### src/rtl/bin2bcd_pkg.sv
// -----------------------------------------------------------------------------
// bin2bcd_pkg
// Shared types and helpers for the sequential binary-to-BCD converter.
//   state_t      : converter FSM state (IDLE / SHIFT)
//   BCD_NIBBLE_W : width of one packed BCD digit
//   bcd_max()    : largest value representable in N decimal digits (10^N-1)
//   clog2()      : ceiling log2, used to size the step counter
// -----------------------------------------------------------------------------
package bin2bcd_pkg;

  localparam int BCD_NIBBLE_W = 4;

  typedef enum logic [0:0] {
    ST_IDLE  = 1'b0,
    ST_SHIFT = 1'b1
  } state_t;

  function automatic logic [63:0] bcd_max(input int digits);
    logic [63:0] p;
    p = 64'd1;
    for (int i = 0; i < digits; i++) begin
      p = p * 64'd10;
    end
    return p - 64'd1;
  endfunction

  function automatic int clog2(input int v);
    int r;
    r = 0;
    while ((1 << r) < v) begin
      r++;
    end
    return r;
  endfunction

endpackage

### src/rtl/bin2bcd_seq_if.sv
// -----------------------------------------------------------------------------
// bin2bcd_seq_if
// Start/busy/done bus between a producer and the bin2bcd_seq converter.
//   start : producer requests a conversion of bin (sampled only when idle)
//   bin   : unsigned binary value, captured on the accepting edge
//   busy  : converter is mid-conversion; start is ignored while high
//   done  : one-cycle pulse, bcd/ovf/blank updated in that same cycle
//   bcd   : packed BCD result, digit 0 in bcd[3:0], held until next done
//   ovf   : last captured value did not fit in DIGITS decimal digits
//   blank : per-digit leading-zero blank mask
// Handshake: a transfer happens on a rising edge where start=1 and the
// converter is idle (busy=0). The cycle carrying done=1 is idle, so a start
// present there is accepted on the following edge. No queueing: a start seen
// while busy=1 is dropped.
// Modports: master = producer, slave = converter.
// -----------------------------------------------------------------------------
interface bin2bcd_seq_if
  import bin2bcd_pkg::*;
#(
  parameter int BIN_W  = 20,
  parameter int DIGITS = 6
);

  logic                           start;
  logic [BIN_W-1:0]               bin;
  logic                           busy;
  logic                           done;
  logic [BCD_NIBBLE_W*DIGITS-1:0] bcd;
  logic                           ovf;
  logic [DIGITS-1:0]              blank;

  modport master (
    output start, bin,
    input  busy, done, bcd, ovf, blank
  );

  modport slave (
    input  start, bin,
    output busy, done, bcd, ovf, blank
  );

endinterface

### src/rtl/bcd_digit_adj.sv
// -----------------------------------------------------------------------------
// bcd_digit_adj
// Double-dabble digit correction: adds 3 to a BCD digit that is >= 5 so the
// following left shift carries correctly into the next decimal digit.
//   din_i  : 4-bit working digit
//   dout_o : corrected digit (combinational)
// -----------------------------------------------------------------------------
module bcd_digit_adj (
  input  logic [3:0] din_i,
  output logic [3:0] dout_o
);

  assign dout_o = (din_i >= 4'd5) ? (din_i + 4'd3) : din_i;

endmodule

### src/rtl/bin2bcd_seq.sv
// -----------------------------------------------------------------------------
// bin2bcd_seq
// Sequential double-dabble converter: one shift step per clock, BIN_W steps
// per conversion, result presented as DIGITS packed BCD nibbles.
//   clk     : system clock, rising edge
//   reset_n : asynchronous active-low reset
//   bus     : bin2bcd_seq_if.slave (start/bin in, busy/done/bcd/ovf/blank out)
//   state_o : current FSM state, for observation
// Optional feature macro: BIN2BCD_BLANK_EN
//   defined   : blank marks digits above the most significant non-zero digit
//               (digit 0 never blanked, all zeros on overflow)
//   undefined : blank is constant zero
// -----------------------------------------------------------------------------
module bin2bcd_seq
  import bin2bcd_pkg::*;
#(
  parameter int BIN_W  = 20,
  parameter int DIGITS = 6
) (
  input  logic   clk,
  input  logic   reset_n,
  bin2bcd_seq_if.slave bus,
  output state_t state_o
);

  // One guard digit above the presented digits keeps overflowing inputs from
  // wrapping inside the working register during the shift steps.
  localparam int                WORK_W    = BCD_NIBBLE_W * (DIGITS + 1);
  localparam int                OUT_W     = BCD_NIBBLE_W * DIGITS;
  localparam int                CNT_W     = clog2(BIN_W + 1);
  localparam logic [63:0]       BCD_MAX   = bcd_max(DIGITS);
  localparam logic [CNT_W-1:0]  LAST_STEP = CNT_W'(BIN_W - 1);

  state_t           state_q;
  logic [BIN_W-1:0] shift_q, shift_d;
  logic [WORK_W-1:0] work_q, work_d, adj;
  logic [CNT_W-1:0] cnt_q;
  logic             ovf_next_q;
  logic             busy_q, done_q, ovf_q;
  logic [OUT_W-1:0] bcd_q;

  for (genvar g = 0; g < DIGITS + 1; g++) begin : g_adj
    bcd_digit_adj u_adj (
      .din_i  (work_q[g*BCD_NIBBLE_W +: BCD_NIBBLE_W]),
      .dout_o (adj[g*BCD_NIBBLE_W +: BCD_NIBBLE_W])
    );
  end

  // Correct then shift the concatenated {working, shifter} pair by one bit.
  always_comb begin
    {work_d, shift_d} = {adj, shift_q} << 1;
  end

`ifdef BIN2BCD_BLANK_EN
  logic [DIGITS-1:0] blank_q, blank_d;
  logic              zeros_above;

  // Walk from the top digit down; a digit is blanked while every digit from
  // it upward is zero. Digit 0 is left out so a zero result still shows "0".
  always_comb begin
    blank_d     = '0;
    zeros_above = 1'b1;
    if (!ovf_next_q) begin
      for (int i = DIGITS - 1; i >= 1; i--) begin
        zeros_above = zeros_above & (work_d[i*BCD_NIBBLE_W +: BCD_NIBBLE_W] == 4'd0);
        blank_d[i]  = zeros_above;
      end
    end
  end

  assign bus.blank = blank_q;
`else
  assign bus.blank = '0;
`endif

  always_ff @(posedge clk or negedge reset_n) begin
    if (!reset_n) begin
      state_q    <= ST_IDLE;
      shift_q    <= '0;
      work_q     <= '0;
      cnt_q      <= '0;
      ovf_next_q <= 1'b0;
      busy_q     <= 1'b0;
      done_q     <= 1'b0;
      ovf_q      <= 1'b0;
      bcd_q      <= '0;
`ifdef BIN2BCD_BLANK_EN
      blank_q    <= '0;
`endif
    end else begin
      case (state_q)
        ST_IDLE: begin
          done_q <= 1'b0;
          if (bus.start) begin
            shift_q    <= bus.bin;
            work_q     <= '0;
            cnt_q      <= '0;
            ovf_next_q <= (64'(bus.bin) > BCD_MAX);
            busy_q     <= 1'b1;
            state_q    <= ST_SHIFT;
          end
        end
        ST_SHIFT: begin
          work_q  <= work_d;
          shift_q <= shift_d;
          cnt_q   <= cnt_q + 1'b1;
          // The last step's shifted value is the final result; load it on
          // the same edge so done lands exactly BIN_W edges after accept.
          if (cnt_q == LAST_STEP) begin
            bcd_q   <= ovf_next_q ? {DIGITS{4'h9}} : work_d[OUT_W-1:0];
            ovf_q   <= ovf_next_q;
`ifdef BIN2BCD_BLANK_EN
            blank_q <= blank_d;
`endif
            done_q  <= 1'b1;
            busy_q  <= 1'b0;
            state_q <= ST_IDLE;
          end
        end
        default: state_q <= ST_IDLE;
      endcase
    end
  end

  assign bus.busy = busy_q;
  assign bus.done = done_q;
  assign bus.bcd  = bcd_q;
  assign bus.ovf  = ovf_q;
  assign state_o  = state_q;

endmodule

### src/flat_wrapper.sv
// flat-port wrapper written by rule: the top's interface ports become plain ports
module bin2bcd_seq_flat import bin2bcd_pkg::*;
#(
  parameter int BIN_W  = 20,
  parameter int DIGITS = 6
)
  (clk, reset_n, state_o, bus_start, bus_bin, bus_busy, bus_done, bus_bcd, bus_ovf, bus_blank);
  bin2bcd_seq_if #(.BIN_W(BIN_W), .DIGITS(DIGITS)) bus_i ();
  input  logic clk;
  input  logic reset_n;
  output state_t state_o;
  input wire logic [$bits(bus_i.start)-1:0] bus_start;
  input wire logic [$bits(bus_i.bin)-1:0] bus_bin;
  output wire logic [$bits(bus_i.busy)-1:0] bus_busy;
  output wire logic [$bits(bus_i.done)-1:0] bus_done;
  output wire logic [$bits(bus_i.bcd)-1:0] bus_bcd;
  output wire logic [$bits(bus_i.ovf)-1:0] bus_ovf;
  output wire logic [$bits(bus_i.blank)-1:0] bus_blank;
  assign bus_i.start = bus_start;
  assign bus_i.bin = bus_bin;
  assign bus_busy = bus_i.busy;
  assign bus_done = bus_i.done;
  assign bus_bcd = bus_i.bcd;
  assign bus_ovf = bus_i.ovf;
  assign bus_blank = bus_i.blank;
  bin2bcd_seq #(.BIN_W(BIN_W), .DIGITS(DIGITS)) u_core (.clk(clk), .reset_n(reset_n), .bus(bus_i), .state_o(state_o));
endmodule
### config.mk
export PLATFORM = asap7
export DESIGN_NAME = bin2bcd_seq_flat
export DESIGN_NICKNAME = d
export VERILOG_FILES = /design/src/rtl/bin2bcd_pkg.sv /design/src/rtl/bin2bcd_seq_if.sv /design/src/rtl/bcd_digit_adj.sv /design/src/rtl/bin2bcd_seq.sv /design/src/flat_wrapper.sv
export SDC_FILE = /design/constraint.sdc
export NUM_CORES = 1
export LEC_CHECK = 0
export ABC_CLOCK_PERIOD_IN_PS = 800
export BUFFER_PORTS_ARGS = -buffer_cell BUFx3_ASAP7_75t_R
export CAP_MARGIN = 10
export CORE_ASPECT_RATIO = 1.75
export CORE_UTILIZATION = 30
export CORNER = WC
export DETAILED_ROUTE_END_ITERATION = 10
export SLEW_MARGIN = 0
export SYNTH_ARGS = -nofsm -noshare
export SYNTH_HDL_FRONTEND = slang
export SYNTH_SLANG_ARGS = --single-unit
### constraint.sdc
# times in ps, capacitances in fF
create_clock -name clk -period 800 [get_ports clk]
set_clock_uncertainty 10 [all_clocks]
set_input_delay 0 -clock clk [delete_from_list [all_inputs] [get_ports clk]]
set_output_delay 0 -clock clk [all_outputs]
set_load 2 [all_outputs]
==> summary.txt <==
Clock tree
  – Worst-skew pair later-pin latency: about 95 ps
  – CTS tree: done
  – Clk sinks: ~80
  – Post-CTS Setup Inserts: 0
  – CTS Buf Count: 9
  – CTS H-Tree Depth: 3
  – Clk root buf: BUFx4
  – Clock slew at reported path FFs: between 40 and 50 ps
  – CTS Buffer Depth: 2

Logic synthesis
  – Avg Cell Area, Syn: between 0.15 and 0.2 sq um
  – Part of the Yosys area used for sequential elements: 0.491
  – Synthesized cell area: approximately 60 sq um
  – Gate Count Post-Synth: between 400 and 500
  – FF+latch count, synth: between 70 and 80
  – Synth cell types: 27
  – Synthesis Warnings: 1

Route
  – Pre-antenna DRT Iters: 3
  – WL/cell: between 1.5 and 2 um
  – Drt total wl: about 1200 um
  – # DRC: 0
  – DR vias: between 4,000 and 5,000
  – Wire length on M4: between 80 and 90 um
  – DR iter-0 viols: about 120
  – M3 WL: 685 um
  – Routed Antenna Nets: 0
  – M2 WL: between 400 and 500 um
  – DR vias/cell: 5.96

Layout
  – Final #Nets: approximately 600
  – Filler cells: roughly 1,000
  – Final Non-Filler Cells: 715
  – N_diodes: 0
  – Multi-input gate area: 25.3 sq um
  – Share of cells above drive strength 1: 0.331
  – Final Cell Area: ~76 sq um
  – Area growth from synthesis to final layout: 25.7%
  – Register area: just under 30 sq um

Placement
  – Placed cell area: a little under 70 sq um
  – Hpwl dp: around 860 um
  – Placer Congestion: approximately 0.55
  – Inst Count DP: between 600 and 700
  – PortBufs: 50

Run status
  – Status: complete, no violations

Timing
  – Final hold slack: between 2 and 3 ps
  – Slew headroom: 0.177
  – Slew @ Worst Pin: ~260 ps
  – Final min period: roughly 590 ps
  – Fin Setup TNS: 0 ps
  – Max Clock Freq: about 1700 MHz
  – Final Cycle Share: 0.740
  – Unrepaired setup endpoints after global routing: no
  – Final hold violation count: 0
  – Final setup violation count: 0
  – Fin. max-slew vios: 0

Power and ir drop
  – Combinational share of power: 0.440
  – Clock network power share: 0.133
  – PD cells: roughly 5800 mW/mm^2
  – Switching portion of total power: 0.383
  – Leakage: around 720 nW
  – Internal power: roughly 0.27 mW
  – Peak supply drop: between 1.5 and 2 mV
  – Switching power: approximately 0.17 mW
  – Seq pwr share: 0.427

Floorplan
  – Row count: just under 70
  – Die height: between 20 and 25 um
  – Die area: around 260 sq um
  – Core Footprint: between 150 and 200 sq um
  – Boundary Pins: 57
  – Initial core utilization: 0.304
  – Chip Width: between 10 and 15 um

Critical path
  – Max Fanout on Critical Path: 48
  – CP required: 790 ps
  – Critical Path AT: 582 ps
  – CP Capture Type: primary output
  – Crit Path Class: flip-flop to primary output
  – Crit path launch type: flip-flop

Run
  – Max-cap viol count: 0

Global routing
  – Vias in the first global route: just over 4,000
  – Total grt overflow: 0
  – Total GRT Usage: 0.0593
  – Global-route wire length before repair: 2040 um
  – Largest net degree at the start of global routing: between 40 and 50

Hold path
  – Hold Path Class: input port to flip-flop
[critical path: stages, from the launching register on]
cell and delay (ps):
DFFASRHQNx1 94, BUFx3 115, INVx3 125, BUFx2 91, BUFx3 45
[metal layers]
metal	vias up	track usage	share of wire
M6	0	0	0
M3	190	0.133	0.56
M1	1621	-	-
M4	30	0.0169	0.067
M2	2418	0.118	0.35
M7	-	0	0
M5	0	0.0182	0.024
[stage by stage]
step	utilization	power [mW]	setup slack [ps]
floorplan	-	0.343	426
global placement	0.351	0.377	296
detailed placement	0.351	0.381	290
CTS	0.382	0.443	204
global route	0.382	0.459	174
finish	0.382	0.440	208
[cells in the mapped netlist, drive strengths merged]
cell type / instances / area (sq um)
NAND2: 36 / 3.15
OA211: 31 / 3.62
NOR2: 5 / 0.437
OR4: 1 / 0.102
DFFASRHQN: 78 / 29.6
NAND3: 5 / 0.802
AOI22: 11 / 1.60
AO22: 1 / 0.146
AND3: 10 / 0.875
AND2: 9 / 0.787
AO32: 5 / 0.583
AO21: 30 / 2.62
OA21: 9 / 0.919
INV: 46 / 2.01
AND4: 1 / 0.102
OAI21: 23 / 2.68
OAI22: 9 / 1.31
TIELO: 1 / 0.0437
OR3: 22 / 1.92
BUF: 39 / 3.28
XNOR2: 7 / 1.12
NOR3: 1 / 0.160
TIEHI: 1 / 0.0437
AOI21: 20 / 2.33
[cells by family after synthesis]
logic type                after synthesis  synth area share
and+or+nand+nor                        90             0.138
DFF                                    78             0.491
AOI/OAI and AO/OA                     139             0.263
other                                   2           0.00145
buffers and inverters                  85            0.0879
xor gates and xnor gates                7            0.0186
[timing repair]
item | in CTS | in global routing
setup endpoints to repair | 0 | 0
hold endpoints to repair | 76 | 0
hold buffers | 61 | 0
[power by group through the flow]
stage	Clock (mW)	Combinational, mW	Sequential, mW
after global routing	0.0624	0.205	0.192
after global placement	0	0.188	0.189
after floorplan	0	0.165	0.178
final	0.0586	0.194	0.188
after CTS	0.0595	0.195	0.188
after detailed placement	0	0.190	0.191
[registers in the layout (all words and copies together), names as in the netlist]
name               count
u_core.bus.bcd        24
u_core.shift_q        20
u_core.bus.busy        1
u_core.bus.ovf         1
u_core.cnt_q           5
u_core.bus.done        1
u_core.state_o         1
u_core.ovf_next_q      1
u_core.work_q         24
[area by class of cell]
cell class              count  share of cell area
inverters                  46              0.0270
multi-input cells         236               0.334
clock buffers              11              0.0175
flip-flops and latches     78               0.391
clock inverters             4             0.00462
well taps                 138              0.0532
repair buffers            118               0.124
tie cells                  84              0.0485
[placed cells by master (no fill, tap or decap), types with 10 or more instances in the layout]
cell,instances
OAI21x1,23
TIEHIx1,78
AND3x1,10
INVx1,45
AOI21x1,20
DFFASRHQNx1,78
OA211x2,31
BUFx3,51
BUFx2,66
AO21x1,30
AOI22x1,11
NAND2x1,36
OR3x1,22
[final timing paths]
path                       cells after the start                             end                     startpoint  slack [ps]
setup reg to reg                               4    u_core.work_q[3]$_DFFE_PN0P_       u_core.state_o$_DFF_PN0_         284
setup / recovery                               4                         state_o       u_core.state_o$_DFF_PN0_         208
max in group asynchronous                      5  u_core.shift_q[13]$_DFFE_PN0P_                        reset_n         677
min in group asynchronous                      6     u_core.bus.done$_DFFE_PN0P_                        reset_n          12
hold / removal                                 6  u_core.shift_q[14]$_DFFE_PN0P_                    bus_bin[14]           3
hold reg to reg                                1   u_core.shift_q[8]$_DFFE_PN0P_  u_core.shift_q[7]$_DFFE_PN0P_          67
Power figures use the tool's default switching activity.
